$ cat src/rtl/matmul_pkg.sv
// Shared definitions for the result transmit path.
//   - default matrix geometry (9 elements of 16 bits, row-major R00..R22)
//   - default sync header byte
//   - sequencer state encoding (constants plus the enum built on them)
//   - frame_len(): bytes per frame for a given header/checksum setup
package matmul_pkg;

  localparam int         N_ELEM_DEF      = 9;
  localparam int         ELEM_W_DEF      = 16;
  localparam logic [7:0] HEADER_BYTE_DEF = 8'hA5;

  localparam logic [2:0] ST_IDLE      = 3'd0;
  localparam logic [2:0] ST_LOAD      = 3'd1;
  localparam logic [2:0] ST_SEND      = 3'd2;
  localparam logic [2:0] ST_WAIT_ACK  = 3'd3;
  localparam logic [2:0] ST_WAIT_DONE = 3'd4;
  localparam logic [2:0] ST_NEXT      = 3'd5;
  localparam logic [2:0] ST_FINISH    = 3'd6;

  typedef enum logic [2:0] {
    S_IDLE      = ST_IDLE,
    S_LOAD      = ST_LOAD,
    S_SEND      = ST_SEND,
    S_WAIT_ACK  = ST_WAIT_ACK,
    S_WAIT_DONE = ST_WAIT_DONE,
    S_NEXT      = ST_NEXT,
    S_FINISH    = ST_FINISH
  } seq_state_e;

  // Optional header + payload bytes + optional checksum.
  function automatic int frame_len(input int header_en, input int n_elem,
                                   input int elem_w, input int cksum_en);
    return header_en + n_elem * (elem_w / 8) + cksum_en;
  endfunction

endpackage

$ cat src/rtl/tx_byte_handshake.sv
// Per-byte handshake engine toward uart_tx.
// The sequencer owns the state register; this block decodes its current
// phase into the transmit strobe and the phase-exit conditions, and keeps
// the acknowledge timeout counter.
//
// Handshake: tx_start is high for the single SEND cycle. uart_tx accepts by
// raising tx_busy (seen in WAIT_ACK); the byte has left when tx_busy falls
// again (seen in WAIT_DONE). No busy within ACK_TIMEOUT cycles of WAIT_ACK
// is reported as ack_timeout.
//
// Ports:
//   bclk, rst        clock, asynchronous active-high reset
//   clr              drop the counter (frame abort)
//   in_send          sequencer is in SEND
//   in_wait_ack      sequencer is in WAIT_ACK
//   in_wait_done     sequencer is in WAIT_DONE
//   tx_busy          uart_tx busy
//   tx_start         transmit strobe
//   ack_seen         WAIT_ACK may advance (busy observed)
//   ack_timeout      WAIT_ACK gave up (last allowed cycle, still no busy)
//   byte_done        WAIT_DONE may advance (busy dropped)
module tx_byte_handshake #(
  parameter int ACK_TIMEOUT = 8
) (
  input  logic bclk,
  input  logic rst,
  input  logic clr,
  input  logic in_send,
  input  logic in_wait_ack,
  input  logic in_wait_done,
  input  logic tx_busy,
  output logic tx_start,
  output logic ack_seen,
  output logic ack_timeout,
  output logic byte_done
);

  localparam int CNT_W = $clog2(ACK_TIMEOUT + 1);

  logic [CNT_W-1:0] cnt_q, cnt_d;

  // Counts the WAIT_ACK cycles already spent without busy; saturates so it
  // can never wrap even if the phase is held longer than expected.
  always_comb begin
    cnt_d = cnt_q;
    if (clr || in_send) begin
      cnt_d = '0;
    end else if (in_wait_ack && !tx_busy && (cnt_q != CNT_W'(ACK_TIMEOUT))) begin
      cnt_d = cnt_q + 1'b1;
    end
  end

  always_ff @(posedge bclk or posedge rst) begin
    if (rst) begin
      cnt_q <= '0;
    end else begin
      cnt_q <= cnt_d;
    end
  end

  assign tx_start    = in_send;
  assign ack_seen    = in_wait_ack && tx_busy;
  // Fires on the ACK_TIMEOUT-th WAIT_ACK cycle; a busy arriving in that same
  // cycle still counts as an acknowledge.
  assign ack_timeout = in_wait_ack && !tx_busy && (cnt_q == CNT_W'(ACK_TIMEOUT - 1));
  assign byte_done   = in_wait_done && !tx_busy;

endmodule

$ cat src/rtl/result_tx_sequencer.sv
// Serializes the Calculator's 3x3 result matrix into a UART byte stream:
//   [HEADER_BYTE] R00.hi R00.lo R01.hi ... R22.lo [XOR of payload bytes]
// The matrix is captured into a shadow register when a start is accepted,
// so the bus may change while the frame is on the line.
//
// Ports:
//   bclk, rst   clock, asynchronous active-high reset
//   start       one-cycle send request, honoured only when idle
//   abort       synchronous cancel; beats a coincident start
//   result      flat matrix, R00 at [ELEM_W-1:0]
//   tx_busy     uart_tx busy
//   tx_data     byte presented to uart_tx, stable from SEND to end of WAIT_DONE
//   tx_start    one-cycle transmit strobe
//   busy        frame in progress (any state but IDLE)
//   done        one-cycle pulse when a whole frame has gone out
//   error       sticky ack-timeout flag, cleared by the next accepted start
module result_tx_sequencer #(
  parameter int         N_ELEM      = matmul_pkg::N_ELEM_DEF,
  parameter int         ELEM_W      = matmul_pkg::ELEM_W_DEF,  // multiple of 8
  parameter int         HEADER_EN   = 1,
  parameter logic [7:0] HEADER_BYTE = matmul_pkg::HEADER_BYTE_DEF,
  parameter int         CKSUM_EN    = 1,
  parameter int         ACK_TIMEOUT = 8
) (
  input  logic                     bclk,
  input  logic                     rst,
  input  logic                     start,
  input  logic                     abort,
  input  logic [N_ELEM*ELEM_W-1:0] result,
  input  logic                     tx_busy,
  output logic [7:0]               tx_data,
  output logic                     tx_start,
  output logic                     busy,
  output logic                     done,
  output logic                     error
);

  import matmul_pkg::*;

  localparam int BPE       = ELEM_W / 8;
  localparam int PAY_BYTES = N_ELEM * BPE;
  localparam int FRAME_LEN = frame_len(HEADER_EN, N_ELEM, ELEM_W, CKSUM_EN);
  localparam int IDX_W     = (FRAME_LEN > 1) ? $clog2(FRAME_LEN) : 1;
  localparam int RES_W     = N_ELEM * ELEM_W;
  localparam int BIT_W     = $clog2(RES_W);

  seq_state_e       state_q, state_d;
  logic [RES_W-1:0] shadow_q, shadow_d;
  logic [IDX_W-1:0] idx_q, idx_d;
  logic [7:0]       cksum_q, cksum_d;
  logic [7:0]       tx_data_q, tx_data_d;
  logic             error_q, error_d;

  logic             hs_tx_start, ack_seen, ack_timeout, byte_done;

  // ---------------------------------------------------------------------
  // Byte selection for the current index
  // ---------------------------------------------------------------------
  int               pay_k;
  logic             is_header, is_payload;
  logic [BIT_W-1:0] pay_lsb;
  logic [7:0]       pay_byte, sel_byte;

  always_comb begin
    pay_k      = int'(idx_q) - HEADER_EN;
    is_header  = (HEADER_EN != 0) && (idx_q == '0);
    is_payload = (pay_k >= 0) && (pay_k < PAY_BYTES);
    pay_lsb    = '0;
    // Element pay_k/BPE, byte pay_k%BPE counted from its MSB (big-endian).
    if (is_payload) begin
      pay_lsb = BIT_W'((pay_k / BPE) * ELEM_W + ELEM_W - 8 - 8 * (pay_k % BPE));
    end
    pay_byte = shadow_q[pay_lsb +: 8];
    if (is_header) begin
      sel_byte = HEADER_BYTE;
    end else if (is_payload) begin
      sel_byte = pay_byte;
    end else begin
      sel_byte = cksum_q;
    end
  end

  // ---------------------------------------------------------------------
  // Sequencer FSM
  // ---------------------------------------------------------------------
  always_comb begin
    state_d   = state_q;
    shadow_d  = shadow_q;
    idx_d     = idx_q;
    cksum_d   = cksum_q;
    tx_data_d = tx_data_q;
    error_d   = error_q;

    if (abort) begin
      // Leaves any active state; in IDLE this just swallows a coincident
      // start. A byte already taken by uart_tx finishes on its own.
      state_d = S_IDLE;
    end else begin
      case (state_q)
        S_IDLE: begin
          if (start) begin
            shadow_d = result;
            idx_d    = '0;
            cksum_d  = '0;
            error_d  = 1'b0;
            state_d  = S_LOAD;
          end
        end
        S_LOAD: begin
          tx_data_d = sel_byte;
          state_d   = S_SEND;
        end
        S_SEND: begin
          state_d = S_WAIT_ACK;
        end
        S_WAIT_ACK: begin
          if (ack_seen) begin
            state_d = S_WAIT_DONE;
          end else if (ack_timeout) begin
            error_d = 1'b1;
            state_d = S_IDLE;
          end
        end
        S_WAIT_DONE: begin
          if (byte_done) begin
            state_d = S_NEXT;
          end
        end
        S_NEXT: begin
          if (is_payload) begin
            cksum_d = cksum_q ^ tx_data_q;
          end
          if (idx_q == IDX_W'(FRAME_LEN - 1)) begin
            state_d = S_FINISH;
          end else begin
            idx_d   = idx_q + 1'b1;
            state_d = S_LOAD;
          end
        end
        S_FINISH: begin
          state_d = S_IDLE;
        end
        default: begin
          state_d = S_IDLE;
        end
      endcase
    end
  end

  always_ff @(posedge bclk or posedge rst) begin
    if (rst) begin
      state_q   <= S_IDLE;
      shadow_q  <= '0;
      idx_q     <= '0;
      cksum_q   <= '0;
      tx_data_q <= '0;
      error_q   <= 1'b0;
    end else begin
      state_q   <= state_d;
      shadow_q  <= shadow_d;
      idx_q     <= idx_d;
      cksum_q   <= cksum_d;
      tx_data_q <= tx_data_d;
      error_q   <= error_d;
    end
  end

  tx_byte_handshake #(
    .ACK_TIMEOUT (ACK_TIMEOUT)
  ) u_handshake (
    .bclk         (bclk),
    .rst          (rst),
    .clr          (abort),
    .in_send      (state_q == S_SEND),
    .in_wait_ack  (state_q == S_WAIT_ACK),
    .in_wait_done (state_q == S_WAIT_DONE),
    .tx_busy      (tx_busy),
    .tx_start     (hs_tx_start),
    .ack_seen     (ack_seen),
    .ack_timeout  (ack_timeout),
    .byte_done    (byte_done)
  );

  assign tx_data  = tx_data_q;
  assign tx_start = hs_tx_start;
  assign busy     = (state_q != S_IDLE);
  assign done     = (state_q == S_FINISH);
  assign error    = error_q;

endmodule

$ cat config.mk
export PLATFORM = asap7
export DESIGN_NAME = result_tx_sequencer
export DESIGN_NICKNAME = d
export VERILOG_FILES = /design/src/rtl/matmul_pkg.sv /design/src/rtl/tx_byte_handshake.sv /design/src/rtl/result_tx_sequencer.sv
export SDC_FILE = /design/constraint.sdc
export NUM_CORES = 1
export LEC_CHECK = 0
export BUFFER_PORTS_ARGS = -buffer_cell BUFx4_ASAP7_75t_R
export CORE_MARGIN = 1
export CORE_UTILIZATION = 55
export CORNER = TC
export CTS_CLUSTER_DIAMETER = 15
export DETAILED_ROUTE_END_ITERATION = 12
export GPL_TIMING_DRIVEN = 0
export PLACE_DENSITY = 0.79
export SKIP_CTS_REPAIR_TIMING = 1
export SYNTH_ARGS = -nofsm -noshare
export SYNTH_HDL_FRONTEND = slang
export SYNTH_SLANG_ARGS = --single-unit
$ cat constraint.sdc
# times in ps, capacitances in fF
create_clock -name bclk -period 660 [get_ports bclk]
set_clock_uncertainty 5 [all_clocks]
set_input_delay 132 -clock bclk [delete_from_list [all_inputs] [get_ports bclk]]
set_output_delay 132 -clock bclk [all_outputs]
set_load 1 [all_outputs]
## After elaboration in Yosys (flattened, before gate mapping)

Index checks and enable logic that the tools add are counted.

- Input bits: 149
- Output and inout port bits: 12
- Flip-flop bits (word level): 173

- Order comparisons: 2
- Add/sub/neg operators: 7
- Bitwise logic cells: 3
- Shift-type cells: 1
- Reduce and logical (&&, ||, !) cells: 20
- Equal/unequal tests: 17
- Multiplexer cells: 22

Operator list:

| kind | count |
|---|---|
| $shiftx 144x9->8 | 1 |
| $mux 8 | 5 |
| $mux 3 | 6 |
| $pmux 3 s6 | 1 |
| $pmux 8 s2 | 1 |
| $mux 5 | 2 |
| $ne 2x2->1 const B | 5 |
| $pmux 5 s2 | 1 |
| $eq 3x3->1 const B | 3 |
| $add 8x6->8 const B | 1 |
| $mux 4 | 2 |
| $ne 4x4->1 const B | 2 |
| $reduce_and 4->1 | 2 |
| $sub 8x5->8 | 1 |
| $sub 8x5->8 const B | 1 |
| $xor 8x8->8 | 1 |
| $eq 3x2->1 const B | 2 |
| $ge 6x1->1 const B | 1 |
| $logic_and 1x1->1 | 6 |
| $lt 6x6->1 const B | 1 |
| $ne 3x3->1 const B | 2 |
| $reduce_and 3->1 | 2 |
| $reduce_bool 2->1 | 3 |
| $sub 5x1->6 const B | 1 |
| other kinds (17) | 19 |

## Depth between registers and ports, before layout

Gate-level depths: netlist of run 1.

- Depth in word-level cells: 10
- Depth in mapped cells: 10

## By module

From an unflattened synthesis of run 1, not the netlist that was laid out.

- Cells, all modules: 904
- Area total of the unflattened synthesis: 138.889 um^2

Modules (own cells, without submodules):

| module | cells an instance | area an instance (um^2) | times used |
|---|---|---|---|
| result_tx_sequencer | 874 | 135.215 | 1 |
| tx_byte_handshake | 30 | 3.674 | 1 |

## Worst setup path before layout of run 1

OpenSTA, ideal clock, no wires.

- Path type: flip-flop to flip-flop
- From: register idx_q[0]
- To: register tx_data_q[1], in the netlist tx_data[1]
- Arrival: 308.0 ps
- Stages on the path, launching flop included: 10
- Slack: 319.8 ps
- Setup time: 27.2 ps
- Required time: 627.8 ps
- Path through: DFFASRHQNx1 -> AND4x2 -> NAND2x2 -> BUFx6f -> OAI21x1 -> BUFx6f -> OA211x2 -> AO21x1 -> OA221x2 -> OAI22x1

- Cells in the longest elaborated chain, start to end: 10

Ends and longest elaborated chain:

| item | RTL line | RTL |
|---|---|---|
| from (decl) | result_tx_sequencer.sv:49 | `logic [IDX_W-1:0] idx_q, idx_d;` |
| from (signal assigned) | result_tx_sequencer.sv:161 | `idx_q <= idx_d;` |
| $sub 5x1->6 | result_tx_sequencer.sv:65 | `pay_k = int'(idx_q) - HEADER_EN;` |
| $and 1x1->1 (no source line) | n/a |  |
| $add 4x1->4 (no source line) | n/a |  |
| $add 8x6->8 | result_tx_sequencer.sv:71 | `pay_lsb = BIT_W'((pay_k / BPE) * ELEM_W + ELEM_W - 8 - 8 * (pay_k % BPE));` |
| $sub 8x5->8 (2 in a row) | result_tx_sequencer.sv:71 |  |
| $mux 8 | result_tx_sequencer.sv:70 | `if (is_payload) begin` |
| $shiftx 144x9->8 | result_tx_sequencer.sv:73 | `pay_byte = shadow_q[pay_lsb +: 8];` |
| $mux 8 | result_tx_sequencer.sv:76 | `end else if (is_payload) begin` |
| $mux 8 (*) | result_tx_sequencer.sv:74 | `if (is_header) begin` |
| to (signal assigned) | result_tx_sequencer.sv:163 | `tx_data_q <= tx_data_d;` |
| to (decl) | result_tx_sequencer.sv:51 | `logic [7:0] tx_data_q, tx_data_d;` |

Mark *: on every way between the ends. The rest lies on a longest branch, timed or not.
A chain may end at the register's enable or synchronous reset.

## Worst setup path after layout of run 1

- From: register state_q[1]
- To: output port tx_start

- Cells in the longest elaborated chain, start to end: 1

Ends and longest elaborated chain:

| item | RTL line | RTL |
|---|---|---|
| from (decl) | result_tx_sequencer.sv:47 | `seq_state_e state_q, state_d;` |
| from (signal assigned) | result_tx_sequencer.sv:159 | `state_q <= state_d;` |
| $eq 3x2->1 | result_tx_sequencer.sv:174 | `.in_send (state_q == S_SEND),` |
| to (decl) | result_tx_sequencer.sv:32 | `output logic tx_start,` |

Every way passes these cells.

==> results.cfg, run 1 <==
[timing]
tightest_slew_ps = 95.7
rsz0062_at_grt = no
holdWs_ps = 54.2
setup_violations = 0
setup-tns-final_ps = 0
slew_violations = 0
period_needed_ps = 409
period_share = 0.619
hold_violations = 0
setup_slack_ps = 251
max_clock_freq_ghz = 2.45
maxSlewHeadroom = 0.701

[yosys]
yosysSeqAreaShare = 0.478
ys_ff_latch = 173
ys.flop_type = DFFASRHQNx1
syn_inst = 900
postSynth.asyncResetShare = 1.00
synthSimpleGateAreaFrac = 0.169
synth-warning-count = 1
syn-cell-area_um2 = 137
avgSynthCellArea_um2 = 0.153
synth_compound_area_frac = 0.297
synth_top_area_frac = 0.478
netlist_top_cells_count = 173 x DFFASRHQNx1, 171 x OA21x2, 140 x NAND2x1, 53 x BUFx2, 49 x AO21x1
synth_fa_ha_area_frac = 0
synth_comb_area_leader = compound AO/OA/AOI/OAI gates
synth_area_leaders = DFFASRHQNx1 48%, OA21x2 13%, NAND2x1 8.9%
synth-xor-area-share = 0.00467
yosysTopAreaCell = DFFASRHQNx1
yosysUniqueCellTypes = 38
yosysMostFrequentCell = DFFASRHQNx1

[placed_design]
dp_hpwl_um = 2650
port_buffers = 160
dpl.cell_count = 1351
place_congestion = 0.604
dp_slack_ps = 267
place_area_um2 = 166

[die]
num_rows = 58
die_area_um2 = 317
die_y_um = 17.8
core-area_um2 = 247
die_w_um = 17.8
initial_core_util = 0.556
pin_count = 161

[clocking]
ctsHtreeMaxLevel = 4
clk_latency_ps = 90
root_buffer = BUFx4
clkSinkCount = 173
cts_buffers = 17
clockBufferDepth = 2
cts_tree = built
clkTransAtPathRegs_ps = 19

[detailed_routing]
drtAntennaViolNets = 0
drtIter0Drc = 202
drt_wl_total_um = 3410
drtPass1Iterations = 4
viasPerCell = 7.58
drc = 0
wire_per_inst_um = 2.46
vias = 10486

[worst_hold_path]
hold_class = flop to flop

[pwr]
power_leakage_nw = 139
power.density_cell_area_nw_per_um2 = 6590
peakVddDrop_uv = 2460

[outcome]
status = completed

[worst_setup_path]
critPathTopFamily = buffers and inverters
critPathRequiredTime_ps = 523
start_kind = flop
path_buf_inv = 3
cp_cell_sequence = BUFx2 > INVx1 > AND3x1 > BUFx4
crit_path_max_fanout = 10
critical_path_class = flop to primary output
max_stage_delay_ps = 56
cp_slowest_cell = DFFASRHQNx1
worstSetupEndpointType = primary output
cp_data_arrival_time_ps = 272

[layout]
antenna_cells = 0
layout.area.seq_um2 = 65.6
fin_area_um2 = 172
area_growth_pct = 25.6
fin_cells = 1383
layout.nets = 1403
layout-drive-gt1-share = 0.433
multi_input_area_um2 = 64.6
num-fill-cells = 1349

[global_routing]
grt_usage = 0.129
grt_max_degree = 60
grt-ovfl-total = 0
grt_pass1_vias = 9677
grt_pass1_wl_um = 5170

[flow_run]
max_cap_violations = 0
-- power breakdown --
part | internal [mW] | leakage, nW | total [mW] | switching [mW]
Clock | 0.131 | 7.93 | 0.277 | 0.146
Combinational | 0.202 | 99.3 | 0.336 | 0.133
Sequential | 0.440 | 31.8 | 0.523 | 0.0835
-- layer usage --
layer / routed length, um / GRT usage / vias up
M1: - / - / 3724
M4: 457 / 0.0395 / 124
M7: 0 / 0 / -
M5: 121 / 0.0327 / 0
M6: 0 / 0 / 0
M2: 1110 / 0.297 / 5764
M3: 1720 / 0.265 / 874
-- worst register-to-register path: stages, from the launching register on --
cell and delay (ps):
DFFASRHQNx1 92, AND4x2 44, NAND2x2 16, BUFx6f 24, OAI21x1 29, BUFx6f 37
OA211x2 39, AO21x1 27, OA221x2 37, OAI22x1 16
-- worst paths after layout --
check	from	end	slack, ps	depth (start not counted)
max	state_q[1]	tx_start	251	4
min	shadow_q[47]	shadow_q[47]	54	1
max reg2reg	idx_q[0]	tx_data[3]	275	9
min reg2reg	shadow_q[47]	shadow_q[47]	54	1
max in group asynchronous	rst	shadow_q[30]	483	4
min in group asynchronous	rst	shadow_q[79]	64	3
-- kinds of logic (layout without fill, tap and decap cells) --
| group | count (synthesis) | after routing |
|---|---|---|
| AOI/OAI and AO/OA | 360 | 360 |
| and+or+nand+nor | 257 | 257 |
| DFF | 173 | 173 |
| buffers and inverters | 105 | 300 |
| xor gates and xnor gates | 4 | 4 |
| other | 1 | 173 |
-- flip-flops by register name, summed over array words and instances, names as in the netlist --
signal	flops
shadow_q	144
u_handshake.cnt_q	4
tx_data	8
state_q	3
idx_q	5
cksum_q	8
error	1
-- through the flow --
step	total power, mW	utilization
global route	1.17	0.698
detailed placement	0.863	0.672
global placement	0.859	0.666
CTS	1.14	0.698
finish	1.14	0.698
floorplan	0.792	-
-- placed cells by master (no fill, tap or decap), types with 28 or more instances in the layout --
master / netlist / final
BUFx2: 53 / 53
AND3x1: 29 / 29
OA21x2: 171 / 171
AND2x2: 28 / 28
NAND2x1: 140 / 140
AO21x1: 49 / 49
INVx1: 37 / 36
OA211x2: 28 / 28
TIEHIx1: 1 / 173
BUFx4: 0 / 161
DFFASRHQNx1: 173 / 173
-- area by class of cell --
class | instances | area share
flip-flops and latches | 173 | 0.380
clock inverters | 14 | 0.0174
multi-input cells | 621 | 0.375
clock buffers | 18 | 0.0207
well taps | 116 | 0.0196
tie cells | 173 | 0.0439
repair buffers | 163 | 0.102
inverters | 39 | 0.0103
plain buffers | 66 | 0.0307
(Power assumes the default switching activity.)
==> run 2, diff against run 1 <==
- clock period: 660 -> 420 ps (I/O delays scaled with it)
==> results.cfg, run 2 (synthesis results as in run 1) <==
[worst_setup_path]
r2r_setup_slack_ps = 28
max_stage_delay_ps = 92
cp_cell_sequence = AND4x2 > NAND2x2 > BUFx6f > OAI21x1 > BUFx6f > OA211x2 > AO21x1 > OA221x2 > OAI22x1
cp_data_arrival_time_ps = 451
start_kind = flop
cp_slowest_cell = DFFASRHQNx1
worstSetupEndpointType = flop
critPathRequiredTime_ps = 479
cpMostUsedCell = BUFx6f
critical_path_class = flop to flop
crit_path_max_fanout = 10

[timing]
holdWs_ps = 6.09
period_needed_ps = 392
tightest_slew_ps = 106
slew_violations = 0
maxSlewHeadroom = 0.668
rsz0062_at_grt = no
period_share = 0.933
max_clock_freq_ghz = 2.55
hold_violations = 0
setup_violations = 0
setup-tns-final_ps = 0

[clocking]
clkTransAtPathRegs_ps = 19
ctsHtreeMaxLevel = 4
cts_tree = built
root_buffer = BUFx4
clkSinkCount = 173
clockBufferDepth = 2
cts_buffers = 17
clk_latency_ps = 90

[pwr]
power_leakage_nw = 139
p_int_mw = 1.21
clock_power_share = 0.244
peakVddDrop_uv = 5280
power.density_cell_area_nw_per_um2 = 10400
p_sw_frac = 0.320
switching_power_mw = 0.571
seq_power_share = 0.460
total_power_mw = 1.79
power_frac_comb = 0.296

[placed_design]
dp_hpwl_um = 2650
port_buffers = 160
dpl.cell_count = 1351
place_congestion = 0.618

[die]
core-area_um2 = 247
die_area_um2 = 317
die_y_um = 17.8
die_w_um = 17.8
pin_count = 161
initial_core_util = 0.556
num_rows = 58

[outcome]
status = completed

[global_routing]
grt_usage = 0.130
grt_pass1_wl_um = 5180
grt_pass1_vias = 9720
grt-ovfl-total = 0
grt_max_degree = 56

[layout]
antenna_cells = 0
area_growth_pct = 25.5
largest_reg_flops = 144
regMostFlops = shadow_q
layout-drive-gt1-share = 0.433
fin_cells = 1383
layout.nets = 1403
mostFrequentLayoutCells = 173 x DFFASRHQNx1, 173 x TIEHIx1, 171 x OA21x2
postLayoutCoreUtil = 0.698

[flow_run]
max_cap_violations = 0

[worst_hold_path]
hold_class = input pin to async pin

[detailed_routing]
drtPass1Iterations = 4
wire_per_inst_um = 2.45
viasPerCell = 7.49
drtAntennaViolNets = 0
drt_wl_total_um = 3400
drc = 0
vias = 10360
drtIter0Drc = 275
==> run 2: changes by cell type in the layout (fill, tap and decap cells not counted), sizes merged <==
cell     before  now
INV          47   48
CKINVDC       6    5
==> run 2: cell type report <==
cell class              count  area [um^2]
clock buffers              18         3.57
fillers                  1310         74.6
clock inverters            14         2.89
flip-flops and latches    173         65.6
inverters                  39         1.79
well taps                 116         3.38
repair buffers            163         17.6
plain buffers              66         5.29
multi-input cells         621         64.6
tie cells                 173         7.57
==> run 2: routing by layer <==
metal	wire, um	vias up	GRT usage
M1	-	3724	-
M2	1110	5659	0.296
M3	1720	864	0.269
M4	445	113	0.0371
M5	118	0	0.0364
M6	0	0	0
M7	0	-	0
==> run 2: final timing paths <==
kind / startpoint / end / cells past startpoint
max: idx_q[0] / tx_data[3] / 9
min: rst / shadow_q[130] / 2
max reg2reg: idx_q[0] / tx_data[3] / 9
min reg2reg: shadow_q[47] / shadow_q[47] / 1
max in group asynchronous: rst / shadow_q[112] / 5
min in group bclk: result[42] / shadow_q[42] / 2
==> run 2: worst max-delay path, delay by kind of cell (launching register included) <==
kind,cells,cell delay [ps]
buffers and inverters,2,59
DFF,1,92
and+or+nand+nor,2,57
AOI/OAI and AO/OA,5,149
==> run 2: stage by stage <==
stage	setup WS [ps]	cell area, um^2
final	28.2	172
after floorplan	79.8	145
after global routing	24.4	172
after CTS	38.1	172
after global placement	1.40	165
after detailed placement	41.6	166
==> run 2: power groups by stage <==
| stage | sequential (mW) | combinational (mW) | clock, mW |
|---|---|---|---|
| 3_3_place_gp | 0.834 | 0.514 | 0 |
| 3_5_place_dp | 0.830 | 0.525 | 0 |
| 4_1_cts | 0.820 | 0.527 | 0.438 |
| 6_report | 0.821 | 0.529 | 0.436 |
| 2_1_floorplan | 0.805 | 0.438 | 0 |
| 5_1_grt | 0.829 | 0.551 | 0.454 |
==> run 3, diff against run 2 <==
- CORE_UTILIZATION: 55 -> 58
- PLACE_DENSITY: 0.79 -> 0.82
==> results.cfg, run 3 (synthesis results as in run 1) <==
[worst_setup_path]
reg2reg_to = tx_data[6]
r2r_start = idx_q[0]
start_kind = flop
critical_path_class = flop to flop
r2r_setup_slack_ps = 33
rr_worst_depth = 7
worstSetupEndpointType = flop
crit_path_max_fanout = 10
cp_data_arrival_time_ps = 445
critPathRequiredTime_ps = 477

[timing]
setup-tns-final_ps = 0
hold_violations = 0
maxSlewHeadroom = 0.449
period_needed_ps = 387
rsz0062_at_grt = no
setup_slack_ps = 32.7
max_clock_freq_ghz = 2.58
slew_violations = 0
setup_violations = 0
period_share = 0.922
tightest_slew_ps = 176

[detailed_routing]
drtPass1Iterations = 4
drtIter0Drc = 289
vias = 10502
drtAntennaViolNets = 0
drt_wl_total_um = 3370
drc = 0
viasPerCell = 7.62
wire_per_inst_um = 2.45

[clocking]
root_buffer = BUFx4
cts_tree = built
clockBufferDepth = 2
clk_latency_ps = 87
clkSinkCount = 173
cts_buffers = 17
ctsHtreeMaxLevel = 4
clkTransAtPathRegs_ps = 19

[layout]
mostFrequentLayoutCells = 173 x DFFASRHQNx1, 173 x TIEHIx1, 171 x OA21x2
regMostFlops = shadow_q
largest_reg_flops = 144
layout.nets = 1402
antenna_cells = 0
area_growth_pct = 24.8
layout-drive-gt1-share = 0.433
num-fill-cells = 1208

[pwr]
power_leakage_nw = 138
peakVddDrop_uv = 3760
power.density_cell_area_nw_per_um2 = 10300

[outcome]
status = completed

[global_routing]
grt_max_degree = 64
grt-ovfl-total = 0
grt_usage = 0.137
grt_pass1_vias = 9702
grt_pass1_wl_um = 5180

[placed_design]
dp_hpwl_um = 2630
place_congestion = 0.598
dp_slack_ps = 46.8
port_buffers = 160

[die]
num_rows = 56
core-area_um2 = 232
initial_core_util = 0.592
die_w_um = 17.4
die_y_um = 17.4
pin_count = 161
die_area_um2 = 302

[flow_run]
max_cap_violations = 0

[worst_hold_path]
hold_class = input pin to async pin
run 3: how the worst max path moves through the flow:
stage                         from      endpoint  slack [ps]  depth (start not counted)
final                     idx_q[0]    tx_data[6]          33                          7
after global routing      idx_q[0]    tx_data[1]          31                          9
after CTS                 idx_q[0]    tx_data[6]          43                          7
after detailed placement  idx_q[0]    tx_data[6]          47                          7
after global placement         rst  shadow_q[50]           4                          2
after floorplan           idx_q[0]    tx_data[1]          80                          9
run 3: report_power, final:
part / total [mW] / internal [mW] / switching (mW)
registers: 0.822 / 0.692 / 0.131
logic: 0.526 / 0.317 / 0.209
clock network: 0.415 / 0.210 / 0.205
total: 1.76 / 1.22 / 0.545
run 3: cell type report:
class / instances / area, um^2 / area share
well taps: 112 / 3.27 / 0.0191
repair buffers: 162 / 17.2 / 0.100
plain buffers: 66 / 5.29 / 0.0309
tie cells: 173 / 7.57 / 0.0442
clock buffers: 20 / 3.92 / 0.0229
inverters: 39 / 1.79 / 0.0105
flip-flops and latches: 173 / 65.6 / 0.383
multi-input cells: 621 / 64.6 / 0.377
clock inverters: 12 / 2.08 / 0.0122
run 3: worst max-delay path: stages, from the launching register on:
cell and delay [ps]:
DFFASRHQNx1 91, BUFx3 44, OR3x1 53, BUFx2 45, OA222x2 35, AO21x1 27, OA221x2 41, OAI22x1 15
run 3: routing by layer:
metal / share of wire / vias up / wire length, um / GRT usage
M1: - / 3722 / - / -
M2: 0.32 / 5742 / 1070 / 0.318
M3: 0.51 / 913 / 1720 / 0.284
M4: 0.14 / 125 / 470 / 0.0366
M5: 0.034 / 0 / 114 / 0.0348
M6: 0 / 0 / 0 / 0
M7: 0 / - / 0 / 0
run 3: through the flow:
| stage | power (mW) | instances | hold WS, ps | utilization | cell area, um^2 |
|---|---|---|---|---|---|
| 2_1_floorplan | 1.24 | 1072 | 50.2 | - | 145 |
| 5_1_grt | 1.81 | 1378 | 8.64 | 0.739 | 171 |
| 6_report | 1.76 | 1378 | 7.69 | 0.739 | 171 |
| 3_5_place_dp | 1.35 | 1346 | 55.0 | 0.713 | 165 |
| 3_3_place_gp | 1.35 | 1344 | 55.7 | 0.709 | 164 |
| 4_1_cts | 1.76 | 1378 | 18.2 | 0.739 | 171 |
